--- config.mk ---
export PLATFORM = asap7
export DESIGN_NAME = lcd_write_ctrl
export DESIGN_NICKNAME = d
export VERILOG_FILES = /design/src/rtl/lcd_write_ctrl.sv
export SDC_FILE = /design/constraint.sdc
export NUM_CORES = 1
export LEC_CHECK = 0
export ABC_AREA = 1
export BUFFER_PORTS_ARGS = -buffer_cell BUFx2_ASAP7_75t_R
export CORE_MARGIN = 1
export CORE_UTILIZATION = 55
export CORNER = BC
export CTS_BUF_LIST = BUFx2_ASAP7_75t_R
export CTS_CLUSTER_DIAMETER = 30
export DETAILED_ROUTE_END_ITERATION = 16
export PLACE_DENSITY = 0.78
export SYNTH_ARGS = -nofsm -noshare
export SYNTH_HDL_FRONTEND = slang
export SYNTH_SLANG_ARGS = --single-unit
--- constraint.sdc ---
# times in ps, capacitances in fF
create_clock -name clock -period 685 [get_ports clock]
set_clock_uncertainty 15 [all_clocks]
set_input_delay 34.25 -clock clock [delete_from_list [all_inputs] [get_ports clock]]
set_output_delay 34.25 -clock clock [all_outputs]
set_load 5 [all_outputs]
--- src/rtl/lcd_write_ctrl.sv ---
// lcd_write_ctrl
//   Pops bytes from a show-ahead character FIFO and writes them to an
//   HD44780-compatible LCD over an 8-bit parallel bus, generating RS/E
//   setup, enable pulse and execution wait timing. Byte 0xFE escapes the
//   following byte so it is sent as a command (RS=0); all other bytes are
//   sent as character data (RS=1).
//
//   Optional feature macro: LCD_INIT_SEQ_EN
//     defined   - after reset, wait POWERUP_CYCLES, then send the init commands
//                 0x38, 0x0C, 0x01, 0x06 before serving the FIFO.
//     undefined - reset enters IDLE directly; software sends its own init
//                 commands through 0xFE escapes.
//
// Ports
//   clock          system clock
//   reset_n        asynchronous active-low reset
//   fifo_out       FIFO head byte, valid whenever fifo_empty=0
//   fifo_empty     FIFO holds no data
//   fifo_out_read  one-cycle pop strobe (combinational)
//   lcd_data       LCD DB7..DB0
//   lcd_rs         0=command, 1=data
//   lcd_rw         tied 0 (write only)
//   lcd_e          LCD enable strobe
//   busy           high in every state except IDLE

module lcd_write_ctrl #(
    parameter int E_PULSE_CYCLES = 25,
    parameter int EXEC_CYCLES    = 2000,
    parameter int CLEAR_CYCLES   = 82000,
    parameter int POWERUP_CYCLES = 2000000
) (
    input  logic       clock,
    input  logic       reset_n,
    input  logic [7:0] fifo_out,
    input  logic       fifo_empty,
    output logic       fifo_out_read,
    output logic [7:0] lcd_data,
    output logic       lcd_rs,
    output logic       lcd_rw,
    output logic       lcd_e,
    output logic       busy
);

    localparam int MAX_AB  = (E_PULSE_CYCLES > EXEC_CYCLES) ? E_PULSE_CYCLES : EXEC_CYCLES;
    localparam int MAX_CD  = (CLEAR_CYCLES > POWERUP_CYCLES) ? CLEAR_CYCLES : POWERUP_CYCLES;
    localparam int MAX_CYC = (MAX_AB > MAX_CD) ? MAX_AB : MAX_CD;
    localparam int CW      = $clog2(MAX_CYC) + 1;

    localparam logic [7:0] ESC_BYTE = 8'hFE;

`ifdef LCD_INIT_SEQ_EN
    typedef enum logic [2:0] {
        POWER_WAIT,
        INIT,
        IDLE,
        SETUP,
        PULSE,
        WAIT
    } state_t;

    localparam state_t        RESET_STATE = POWER_WAIT;
    localparam logic [CW-1:0] RESET_COUNT = CW'(POWERUP_CYCLES - 1);

    logic [1:0] init_idx;
    logic       init_done;

    function automatic logic [7:0] init_cmd(input logic [1:0] idx);
        case (idx)
            2'd0:    init_cmd = 8'h38;   // 8-bit bus, 2 lines, 5x8 font
            2'd1:    init_cmd = 8'h0C;   // display on, cursor off
            2'd2:    init_cmd = 8'h01;   // clear display
            default: init_cmd = 8'h06;   // entry mode: increment, no shift
        endcase
    endfunction
`else
    typedef enum logic [1:0] {
        IDLE,
        SETUP,
        PULSE,
        WAIT
    } state_t;

    localparam state_t        RESET_STATE = IDLE;
    localparam logic [CW-1:0] RESET_COUNT = '0;
`endif

    state_t        state;
    logic [CW-1:0] count;
    logic          esc_pending;
    logic          is_clear;

    // Pop only from IDLE with data present; reset_n gating keeps the strobe
    // low for the whole reset interval even though it is combinational.
    assign fifo_out_read = reset_n && (state == IDLE) && !fifo_empty;

    assign busy   = (state != IDLE);
    assign lcd_rw = 1'b0;

    // Clear display / return home need the long execution wait.
    assign is_clear = !lcd_rs && ((lcd_data == 8'h01) || (lcd_data == 8'h02));

    always_ff @(posedge clock or negedge reset_n) begin
        if (!reset_n) begin
            state       <= RESET_STATE;
            count       <= RESET_COUNT;
            lcd_data    <= '0;
            lcd_rs      <= 1'b0;
            lcd_e       <= 1'b0;
            esc_pending <= 1'b0;
`ifdef LCD_INIT_SEQ_EN
            init_idx    <= '0;
            init_done   <= 1'b0;
`endif
        end else begin
            case (state)
`ifdef LCD_INIT_SEQ_EN
                POWER_WAIT: begin
                    if (count == '0) begin
                        state <= INIT;
                    end else begin
                        count <= count - 1'b1;
                    end
                end

                INIT: begin
                    lcd_data <= init_cmd(init_idx);
                    lcd_rs   <= 1'b0;
                    state    <= SETUP;
                end
`endif
                IDLE: begin
                    if (fifo_out_read) begin
                        if (fifo_out == ESC_BYTE && !esc_pending) begin
                            esc_pending <= 1'b1;
                        end else begin
                            lcd_data    <= fifo_out;
                            lcd_rs      <= ~esc_pending;
                            esc_pending <= 1'b0;
                            state       <= SETUP;
                        end
                    end
                end

                SETUP: begin
                    lcd_e <= 1'b1;
                    count <= CW'(E_PULSE_CYCLES - 1);
                    state <= PULSE;
                end

                PULSE: begin
                    if (count == '0) begin
                        lcd_e <= 1'b0;
                        count <= is_clear ? CW'(CLEAR_CYCLES) : CW'(EXEC_CYCLES);
                        state <= WAIT;
                    end else begin
                        count <= count - 1'b1;
                    end
                end

                // Counts down to zero inclusive, so the bus stays idle for the
                // full execution time plus one turnaround cycle.
                WAIT: begin
                    if (count == '0) begin
`ifdef LCD_INIT_SEQ_EN
                        if (!init_done) begin
                            if (init_idx == 2'd3) begin
                                init_done <= 1'b1;
                                state     <= IDLE;
                            end else begin
                                init_idx <= init_idx + 2'd1;
                                state    <= INIT;
                            end
                        end else begin
                            state <= IDLE;
                        end
`else
                        state <= IDLE;
`endif
                    end else begin
                        count <= count - 1'b1;
                    end
                end

                default: state <= IDLE;
            endcase
        end
    end

endmodule
# Word-level counts from Yosys, hierarchy flattened
# Index checks and enable logic that the tools add are counted.
# word_totals
reg_bits,35
out_inout_bits,13
# op_classes
add_sub_neg,1
eq_ne,11
muxes,12
bitwise_logic,2
reduce_logical,18
# op_table
operator,count
one-hot mux 22 bit (3 select lines),1
two-way mux 22 bit,2
logical NOT 22 bit,1
subtractor 22 x 1 -> 22 bit (second input constant),1
two-way mux 17 bit,1
!= test 2 bit (second input constant),5
equality test 8 x 1 -> 1 bit (second input constant),1
equality test 8 x 2 -> 1 bit (second input constant),1
equality test 8 bit (second input constant),1
two-way mux 2 bit,4
one-hot mux 2 bit (4 select lines),1
AND reduction 2 bit,3
equality test 2 bit (second input constant),2
logical AND 1 bit,4
AND reduction 4 bit,1
nonzero test 2 bit,2
logical NOT 1 bit,3
AND reduction 3 bit,1
nonzero test 3 bit,1
equality test 2 x 1 -> 1 bit (second input constant),1
logical NOT 2 bit,1
two-way mux 1 bit,2
NOT 1 bit,2
one-hot mux 1 bit (2 select lines),1
logical OR 1 bit,1

# Longest topological paths before layout
# Gate-level depths: netlist of the first run.
# depth
ltp_word,6
ltp_mapped,9

# Worst setup path after synthesis of the first run
# Ideal clock, no wire load.
# synth_timing
path_kind,register to register
startpoint,register count[0]
endpoint,register count[3]
setup_ps,15.1
arrival_ps,215.6
t_required_ps,654.9
setup_slack_ps,439.3
path_stages_with_launch,8
synth_period_minus_slack_ps,245.7
path_cell_list,DFFASRHQNx1 -> NAND2x2 -> NOR2x2 -> NAND2x2 -> NOR3x1 -> NOR2x1 -> OAI21x1 -> NAND2x1
# synth_via
elab_chain_cells,3
word_cells_on_any_way,7
cone_classes,add/sub: 1; eq/ne: 1; mux: 3; reduce/logical: 2
# synth_rtl
element,line_no,rtl
"start, declared",88,logic [CW-1:0] count;
"start signal, assigned",146,count <= CW'(E_PULSE_CYCLES - 1);
"start signal, assigned",153,count <= is_clear ? CW'(CLEAR_CYCLES) : CW'(EXEC_CYCLES);
"start signal, assigned",156,count <= count - 1'b1;
subtractor 22 x 1 -> 22 bit / logical NOT 22 bit (equally long branches),-,
two-way mux 22 bit (tied with other cells),163,if (count == '0) begin
one-hot mux 22 bit (3 select lines) / AND reduction 2 bit (equally long branches),-,
# Several ways; a longest one is shown, not always the timed one. The select of a mux whose other input is x is not followed.
# A chain may end at the register's enable or synchronous reset.

# Final worst setup path of the first run
# layout_timing
startpoint,register count[0]
endpoint,register count[20]
# The elaborated chain is that of the path after synthesis.

==> reports/results.tsv, run 1 <==
metric	value	unit
run status	complete, no violations	
DRC viols	0	
Mapped Cells	242	
vias in the first global route	2108	
HP Class	in -> reg	
Sw Share	0.3224	
Setup CP Type	reg -> reg	
final hold violations	0	
Comb pwr share	0.113	
share of cells above drive strength 1	0.2298	
core area	58.38	µm²
RSZ-0062 raised after global routing	false	
Rel. slew slack	0.6111	
Post-CTS Resized	0	
diode count	0	
WL M4	45	µm
first drt pass iteration count	4	
GR Util All Layers	0.07603	
CP Capture Type	register	
leakage	20.63	nW
Initial Util	0.5704	
initial DRC count	30	
Finished Cell Area	38.65	µm²
Ports	24	
setup tns final	0	ps
CTS H-tree depth	2	
most frequent cells in the layout	INVx1, BUFx2, DFFASRHQNx1, TIEHIx1, NOR2x1	
Worst-Margin Slew	124.4	ps
average routed wire per standard cell	1.488	µm
clk sinks	35	
# rows	28	
Routed Antenna Nets	0	
Max clock buf depth	2	
M2 wire length	202	µm
post-DR vias/cell	5.844	
fmax	3.390	GHz
largest net degree at the start of global routing	37	
routed wire length	543	µm
CTS Root Buffer Type	BUFx2	
chip height	9.781	µm
syn avg cell area	0.1376	µm²
number of synthesized register bits	35	
Overflow after GRT	0	
Final Wtd Congestion	0.5445	
Arr. time, crit path	312	ps
Final period util	0.4306	
final setup fails	0	
Clk pwr share	0.356	
CTS tree	done	
Placed Cells	348	
area grow syn2layout	16.07	%
Layout Cells excl Fill	365	
register share of total power	0.531	
Seq/Total Area, Yosys	0.3984	
post-synth top area cell	DFFASRHQNx1	
switching power	35.12	µW
DP Wirelength	425.6	µm
nets@finish	319	
worst skew pair latency	38	ps
Internal	73.79	µW
yosys synthesis warning count	1	
input/output buffers	22	
Worst setup SP type	register	
minimum clock period after layout	295.0	ps
DIE AREA	95.67	µm²
Critical Path RT	702	ps
max-slew violations	0	
worst vdd ir	0.0008972	V
Post-DP Area	37.44	µm²
Maximum Capacitance Violations	0	
Num CTS Buffers	5	
Mapped Area	33.30	µm²
power density of the placed cells	2818	mW/mm²
clk slew on worst S/H paths	24	ps
via count	2133	
first-pass GRT wire length	951	µm
top fanout value on the critical path	19	
post-synth top area share	0.3984	
M3 wire len	283	µm
Synth cell types	26	
die width	9.781	µm
largest cells by area after synthesis	DFFASRHQNx1, NOR2x1, NAND2x1	
## area by class of cell
| class | count | area (µm²) |
|---|---|---|
| Timing Repair Buffer | 31 | 2.260 |
| Tap cell | 56 | 1.633 |
| Tie cell | 36 | 1.575 |
| Sequential cell | 35 | 13.27 |
| Multi-Input combinational cell | 161 | 17.67 |
| Inverter | 38 | 1.691 |
| Fill cell | 314 | 19.73 |
| Clock inverter | 2 | 0.1166 |
| Clock buffer | 6 | 0.4374 |
## through the flow
step | hold slack [ps] | utilization | power (mW) | setup WS, ps
floorplan | 2.347 | - | 0.06621 | 439.3
global placement | 20.43 | 0.6414 | 0.07066 | 399.9
detailed placement | 21.02 | 0.6414 | 0.07080 | 396.3
CTS | 2.109 | 0.6621 | 0.1094 | 394.0
global route | 1.620 | 0.6621 | 0.1120 | 383.2
finish | 1.672 | 0.6621 | 0.1089 | 390.0
## final timing paths
| path | startpoint | endpoint | slack [ps] | depth (start not counted) |
|---|---|---|---|---|
| hold / removal | fifo_empty | esc_pending | 2 | 3 |
| setup reg to reg | count[0] | count[20] | 390 | 8 |
| max in group asynchronous | reset_n | count[15] | 621 | 2 |
| setup / recovery | count[0] | count[20] | 390 | 8 |
| hold reg to reg | count[21] | count[21] | 21 | 1 |
| min in group asynchronous | reset_n | lcd_data[0] | 10 | 2 |
## registers in the layout (all words and copies together), names as in the netlist
name / cells
count: 22
esc_pending: 1
lcd_data: 8
lcd_e: 1
lcd_rs: 1
state: 2
## cells by family after synthesis
| family | share of synthesized area |
|---|---|
| AND/OR/NAND/NOR | 0.2522 |
| AO/OA/AOI/OAI | 0.2062 |
| buffers and inverters | 0.06830 |
| flip-flops | 0.3984 |
| XOR/XNOR | 0.07224 |
| other | 0.002627 |
## worst max-delay path, cell delays in order, from the launching register on
cell and delay [ps]:
DFFASRHQNx1 61, NAND2x2 22, NOR2x2 21, NAND2x2 29
NOR2x2 20, NAND2x2 13, AOI21x1 44, INVx3 40
OAI22x1 14
## layer usage
layer / part of all wire / track usage
M3: 0.52 / 0.1597
M5: 0.020 / 0.01921
M4: 0.083 / 0.02933
M7: 0 / 0
M6: 0 / 0
M2: 0.37 / 0.1615
## cells in the mapped netlist
cell and count:
INVx1 37, DFFASRHQNx1 35, NOR2x1 31, NAND2x1 29, AOI21x1 20, OAI21x1 18
AO21x1 11, AND2x2 9, XOR2x2 8, XNOR2x2 7, OAI22x1 6, NAND3x1 5
BUFx2 4, AO22x1 3, NAND2x2 3, AND4x1 2, BUFx6f 2, NOR2x2 2
NOR3x1 2, OA21x2 2, AND3x1 1, AND5x1 1, INVx3 1, OR4x1 1
TIEHIx1 1, TIELOx1 1
## what timing repair did
item / 4_1_cts / 5_1_grt
hold endpoints to repair: 12 / 0
setup buffers: 0 / 0
hold buffers: 9 / 0
## power by group through the flow
stage               registers [mW]  logic, mW  clock network (mW)
global placement            0.0596     0.0111                   0
CTS                         0.0579     0.0123              0.0393
finish                      0.0578     0.0123              0.0388
floorplan                   0.0594    0.00681                   0
global route                0.0580     0.0130              0.0410
detailed placement          0.0597     0.0111                   0
No activity file was read; power rests on OpenSTA's default activity.
==> inputs of run 2 (changes only) <==
--- a/config.mk
+++ b/config.mk
@@ -5,7 +5,7 @@
 export SDC_FILE = /design/constraint.sdc
 export NUM_CORES = 1
 export LEC_CHECK = 0
-export ABC_AREA = 1
+export ABC_AREA = 0
 export BUFFER_PORTS_ARGS = -buffer_cell BUFx2_ASAP7_75t_R
 export CORE_MARGIN = 1
 export CORE_UTILIZATION = 55
@@ -13,7 +13,7 @@
 export CTS_BUF_LIST = BUFx2_ASAP7_75t_R
 export CTS_CLUSTER_DIAMETER = 30
 export DETAILED_ROUTE_END_ITERATION = 16
-export PLACE_DENSITY = 0.78
+export PLACE_DENSITY = 0.79
 export SYNTH_ARGS = -nofsm -noshare
 export SYNTH_HDL_FRONTEND = slang
 export SYNTH_SLANG_ARGS = --single-unit
==> constraint.sdc (replaced) <==
# times in ps, capacitances in fF
create_clock -name clock -period 300 [get_ports clock]
set_clock_uncertainty 15 [all_clocks]
set_input_delay 15 -clock clock [delete_from_list [all_inputs] [get_ports clock]]
set_output_delay 15 -clock clock [all_outputs]
set_load 5 [all_outputs]
==> run 2 against run 1 <==
Against the previous run:
- global-route usage rose by 0.93 points
- hold slack improved by 6.3 ps
- critical path depth fell by 3
- core utilization rose by 2.1 points
- final area fell by 4.7%
- sequential power rose to 6.1 times the previous value
- first-iteration DRC count fell by 20%
- cell count fell by 5.2%
- power rose to 7.7 times the previous value
- sequential cell count did not move
==> reports/results.tsv, run 2 <==
metric	value	unit	change
routed wire length	585	µm	+7.7%
final setup fails	0		unchanged
largest net degree at the start of global routing	36		-2.7%
max-slew violations	0		unchanged
asr flop ratio synth	1.000		unchanged
diode count	0		unchanged
Post-CTS Resized	0		unchanged
CTS Root Buffer Type	BUFx2		
number of synthesized register bits	35		unchanged
top flop regs	count (22), lcd_data (8), state (2)		
GR Util All Layers	0.08536		+0.009326
HP Class	in -> reg		
Critical Path RT	311	ps	-391 ps
Synth Flop Type	DFFASRHQNx1		
M2 wire length	198	µm	-2.0%
Ports	24		unchanged
Final Wtd Congestion	0.5481		+0.66%
post-synth top area cell	DFFASRHQNx1		
Seq/Total Area, Yosys	0.4375		+0.03908
clk sinks	35		unchanged
# rows	27		-3.6%
fmax	3.650	GHz	+7.7%
Maximum Capacitance Violations	0		unchanged
Num CTS Buffers	5		unchanged
Mapped Cells	207		-14%
Mapped Area	30.33	µm²	-8.9%
post-DR vias/cell	6.436		+10%
Post-CTS Hold Fix Bufs	27		+18
commonest non-fill, non-tap cell in the layout	BUFx2		
minimum clock period after layout	274.0	ps	-21.01 ps
Synth cell types	40		+54%
RSZ-0062 raised after global routing	false		
final hold violations	0		unchanged
max reg flops	22		unchanged
largest cells by area after synthesis	DFFASRHQNx1, AND3x1, AO21x1		
share of cells above drive strength 1	0.3938		+0.1641
synth cell count leaders	DFFASRHQNx1, INVx1, AND3x1, AO21x1, AND2x2		
worst slack at placement	33.47	ps	-362.9 ps
Worst-Margin Slew	129.1	ps	+4.623 ps
area grow syn2layout	21.49	%	
initial DRC count	24		-20%
Initial Util	0.5623		-0.008126
Rel. slew slack	0.5967		-0.01445
vias in the first global route	2093		-0.71%
post-route setup slack	26.03	ps	-364.0 ps
nets@finish	302		-5.3%
Worst Hold Depth	5		+2
via count	2227		+4.4%
Worst setup SP type	register		
average routed wire per standard cell	1.691	µm	+14%
DP Wirelength	418.8	µm	-1.6%
Setup CP Type	reg -> reg		
die width	9.425	µm	-3.6%
Max clock buf depth	2		unchanged
Placed Cells	310		-11%
reg2reg path depth	5		-3
input/output buffers	22		unchanged
yosys synthesis warning count	1		unchanged
Final period util	0.9132		+0.4826
worst vdd ir	0.004332	V	+380%
Pwr Total	842.9	µW	+670%
clk slew on worst S/H paths	27	ps	+2 ps
Arr. time, crit path	285	ps	-27 ps
Routed Antenna Nets	0		unchanged
leakage	18.32	nW	-11%
Overflow after GRT	0		unchanged
Final Util	0.6832		+0.02107
CTS tree	done		
post-synth top area share	0.4375		+0.03908
chip height	9.425	µm	-3.6%
Post-CTS Setup Bufs	0		unchanged
WL M4	59	µm	+31%
CP Capture Type	register		
first drt pass iteration count	3		-1
syn avg cell area	0.1465	µm²	+6.5%
Layout Cells excl Fill	346		-5.2%
Top reg by flops	count		
most frequent cell after synthesis	DFFASRHQNx1		
Top Layer Used	M5		
DIE AREA	88.83	µm²	-7.1%
top fanout value on the critical path	18		-1
DRC viols	0		unchanged
setup tns final	0	ps	unchanged
run status	complete, no violations		
M3 wire len	307	µm	+8.5%
first-pass GRT wire length	948	µm	-0.32%
worst skew pair latency	39	ps	about the same
most frequent cells in the layout	BUFx2, DFFASRHQNx1, TIEHIx1		
power density of the placed cells	22880	mW/mm²	+710%
core area	53.93	µm²	-7.6%
CTS H-tree depth	2		unchanged
-- run 2: cell types whose count changed after synthesis, moves of 7 or more --
cell / previous run / this run
NAND2x1: 29 / 5
AND4x2: 0 / 9
INVx1: 37 / 24
OAI21x1: 18 / 6
AOI21x1: 20 / 4
NOR2x1: 31 / 9
XOR2x2: 8 / 1
AND3x1: 1 / 17
-- run 2: metrics by stage --
stage / cell area (µm²) / hold slack (ps)
final: 36.84 / 7.933
after detailed placement: 34.20 / 16.12
after floorplan: 31.81 / -16.90
after global placement: 34.20 / 16.00
after CTS: 36.77 / 3.955
after global routing: 36.84 / 5.571
-- run 2: path summary, 6_finish.rpt --
kind                            start     endpoint  slack (ps)
max                         count[14]    count[12]          26
min                        fifo_empty  esc_pending           8
max reg2reg                 count[14]    count[12]          26
min reg2reg                 count[13]    count[13]          26
max in group asynchronous     reset_n    count[12]         230
min in group asynchronous     reset_n    count[19]          10
-- run 2: kinds of logic (layout without fill, tap and decap cells) --
kind of cell / after synthesis / count (layout) / synth area share
fa+ha+maj: 1 / 1 / 0.004327
compound gates: 51 / 51 / 0.1938
flops: 35 / 35 / 0.4375
xor+xnor: 4 / 4 / 0.02163
other cells: 2 / 36 / 0.002885
simple gates: 77 / 77 / 0.2639
buf+inv: 37 / 88 / 0.07596
-- run 2: per-layer routing --
layer / vias to the layer above / track usage
M1: 849 / -
M2: 1221 / 0.1838
M3: 131 / 0.1805
M4: 26 / 0.02282
M5: 0 / 0.02678
M6: 0 / 0
M7: - / 0
-- run 2: area by class of cell --
cell class	instances	area, µm²
Clock buffer	5	0.3645
Clock inverter	3	0.2333
Fill cell	296	17.09
Inverter	26	1.166
Multi-Input combinational cell	133	14.67
Sequential cell	35	13.27
Tap cell	54	1.575
Tie cell	36	1.575
Timing Repair Buffer	54	3.995
-- run 2: power breakdown --
| part | switching, mW | internal (mW) |
|---|---|---|
| clock network | 0.0644 | 0.0285 |
| registers | 0.0919 | 0.262 |
| logic | 0.191 | 0.205 |
| total | 0.347 | 0.496 |
-- run 2: critical path: stages (launching register included) --
cell         delay (ps)
DFFASRHQNx1          64
AND4x2               37
AND5x2               35
AOI21x1              46
NAND3x1              40
AO21x1               17
==> inputs of run 3 (changes only) <==
--- a/config.mk
+++ b/config.mk
@@ -13,6 +13,7 @@
 export CTS_BUF_LIST = BUFx2_ASAP7_75t_R
 export CTS_CLUSTER_DIAMETER = 30
 export DETAILED_ROUTE_END_ITERATION = 16
+export MAX_ROUTING_LAYER = M5
 export PLACE_DENSITY = 0.79
 export SYNTH_ARGS = -nofsm -noshare
 export SYNTH_HDL_FRONTEND = slang
==> run 3 against run 2 <==
Against the previous run:
- via count increased by 1.6%
- combinational power about the same
- global-route usage increased by 2.8 points
- routed wire length unchanged
- sequential power about the same
- cell count unchanged
- hold slack got worse by 1.9 ps
- clock power increased by 6.4%
- sequential cell count unchanged
- maximum frequency increased by 0.75%
- setup slack improved by 2.0 ps
- critical path type unchanged
==> reports/results.tsv, run 3 (synthesis gave the netlist of run 2 again) <==
metric	value	unit	change
die width	9.425	µm	unchanged
routed wire length	585	µm	unchanged
CP top delay family	simple AND/OR/NAND/NOR gates		
max reg flops	22		unchanged
clk slew on worst S/H paths	31	ps	+4 ps
top flop regs	count (22), lcd_data (8), state (2)		
largest net degree at the start of global routing	36		unchanged
Max clock buf depth	2		unchanged
input/output buffers	22		unchanged
CTS tree	done		
Arr. time, crit path	284	ps	about the same
Comb pwr share	0.466		-0.003
commonest non-fill, non-tap cell in the layout	BUFx2		
area grow syn2layout	22.31	%	
share of cells above drive strength 1	0.3938		unchanged
worst hold slack	6.039	ps	-1.894 ps
average routed wire per standard cell	1.691	µm	unchanged
DIE AREA	88.83	µm²	unchanged
power density of the placed cells	22940	mW/mm²	+0.26%
Final Wtd Congestion	0.6038		+10%
DRC viols	0		unchanged
Overflow after GRT	0		unchanged
leakage	18.36	nW	+0.25%
Rel. slew slack	0.5994		+0.002748
top fanout value on the critical path	18		unchanged
diode count	0		unchanged
initial DRC count	28		+17%
core area	53.93	µm²	unchanged
Worst Hold Depth	5		unchanged
setup tns final	0	ps	unchanged
max-slew violations	0		unchanged
Internal	497.2	µW	+0.34%
Post-CTS Resized	0		unchanged
GR Util All Layers	0.1132		+0.02789
Initial Util	0.5623		unchanged
Top reg by flops	count		
worst slack at placement	34.92	ps	+1.443 ps
final hold violations	0		unchanged
slowest stage delay, CP	62	ps	-2 ps
Critical Path RT	312	ps	about the same
most frequent cells in the layout	BUFx2, DFFASRHQNx1, TIEHIx1		
final setup fails	0		unchanged
# rows	27		unchanged
reg2reg path depth	5		unchanged
Slowest cell on crit path	DFFASRHQNx1		
Clk pwr share	0.116		+0.006
Ports	24		unchanged
Routed Antenna Nets	0		unchanged
register share of total power	0.417		-0.003
chip height	9.425	µm	unchanged
Post-CTS Setup Bufs	0		unchanged
clk sinks	35		unchanged
first drt pass iteration count	3		unchanged
Num CTS Buffers	5		unchanged
RSZ-0062 raised after global routing	false		
Stages on worst setup path	5		unchanged
vias in the first global route	2077		-0.76%
first-pass GRT wire length	975	µm	+2.8%
nets@finish	302		unchanged
Final period util	0.9065		-0.006759
CP Capture Type	register		
Worst-Margin Slew	128.2	ps	-0.8793 ps
via count	2263		+1.6%
run status	complete, no violations		
minimum clock period after layout	271.9	ps	-2.028 ps
Final Util	0.6878		+0.004595
post-DR vias/cell	6.540		+1.6%
Setup CP Type	reg -> reg		
switching power	353.6	µW	+1.8%
flop-to-flop setup slack	28	ps	+2 ps
DP Wirelength	413.7	µm	-1.2%
CTS H-tree depth	2		unchanged
worst skew pair latency	41	ps	+2 ps
post-route setup slack	28.06	ps	+2.028 ps
HP Class	in -> reg		
worst vdd ir	0.004101	V	-5.3%
CTS Root Buffer Type	BUFx2		
Worst setup SP type	register		
fmax	3.677	GHz	+0.75%
WP buf/inv	0		unchanged
Maximum Capacitance Violations	0		unchanged
Sw Share	0.4156		+0.003509
worst path cell trace	AND4x2 -> AND5x2 -> AOI21x1 -> NAND3x1 -> AO21x1		
-- run 3: cell count changes in the layout (fill, tap and decap cells not counted) --
cell          delta
CKINVDCx5p33     +1
INVx3            -1
-- run 3: power by group through the flow --
stage               logic [mW]  clock network, mW  registers [mW]
floorplan                0.345                  0           0.331
global placement         0.365                  0           0.358
detailed placement       0.368                  0           0.359
CTS                      0.392             0.0999           0.354
global route             0.410              0.105           0.360
finish                   0.397             0.0988           0.355
-- run 3: what timing repair did --
item                                    in CTS  in global routing
endpoints found under the setup margin       0                  0
hold buffers                                27                  1
endpoints found under the hold margin       44                  5
-- run 3: through the flow --
| stage | cell area (µm²) | instances | power [mW] |
|---|---|---|---|
| 2_1_floorplan | 31.81 | 241 | 0.6760 |
| 3_3_place_gp | 34.20 | 310 | 0.7233 |
| 3_5_place_dp | 34.20 | 310 | 0.7264 |
| 4_1_cts | 37.02 | 345 | 0.8458 |
| 5_1_grt | 37.09 | 346 | 0.8757 |
| 6_report | 37.09 | 346 | 0.8508 |
-- run 3: final cells by class --
type | instances | area (µm²)
inverter | 26 | 1.166
multi-input combinational | 133 | 14.67
clock inverter | 3 | 0.4811
timing repair buffer | 54 | 3.995
fill | 285 | 16.84
sequential | 35 | 13.27
tap | 54 | 1.575
tie | 36 | 1.575
clock buffer | 5 | 0.3645
-- run 3: worst reg2reg max path, stage by stage, from the launching register on --
cell and delay [ps]:
DFFASRHQNx1 62, AND4x2 40, AND5x2 36, AOI21x1 46, NAND3x1 44, AO21x1 17
-- run 3: routing by layer --
metal	global-route usage	share of wire	up-vias	wire length (µm)
M7	-	0	-	0
M6	-	0	0	0
M5	0.03213	0.038	0	22
M4	0.02236	0.094	26	55
M3	0.1744	0.51	140	301
M2	0.1953	0.35	1248	206
M1	-	-	849	-
-- run 3: path summary, 6_finish.rpt --
kind,start,end
worst max-delay path,count[8],count[12]
worst min-delay path,fifo_out[6],lcd_data[6]
worst max register to register,count[8],count[12]
worst min register to register,count[13],count[13]
max in group asynchronous,reset_n,lcd_data[5]
min in group asynchronous,reset_n,count[18]
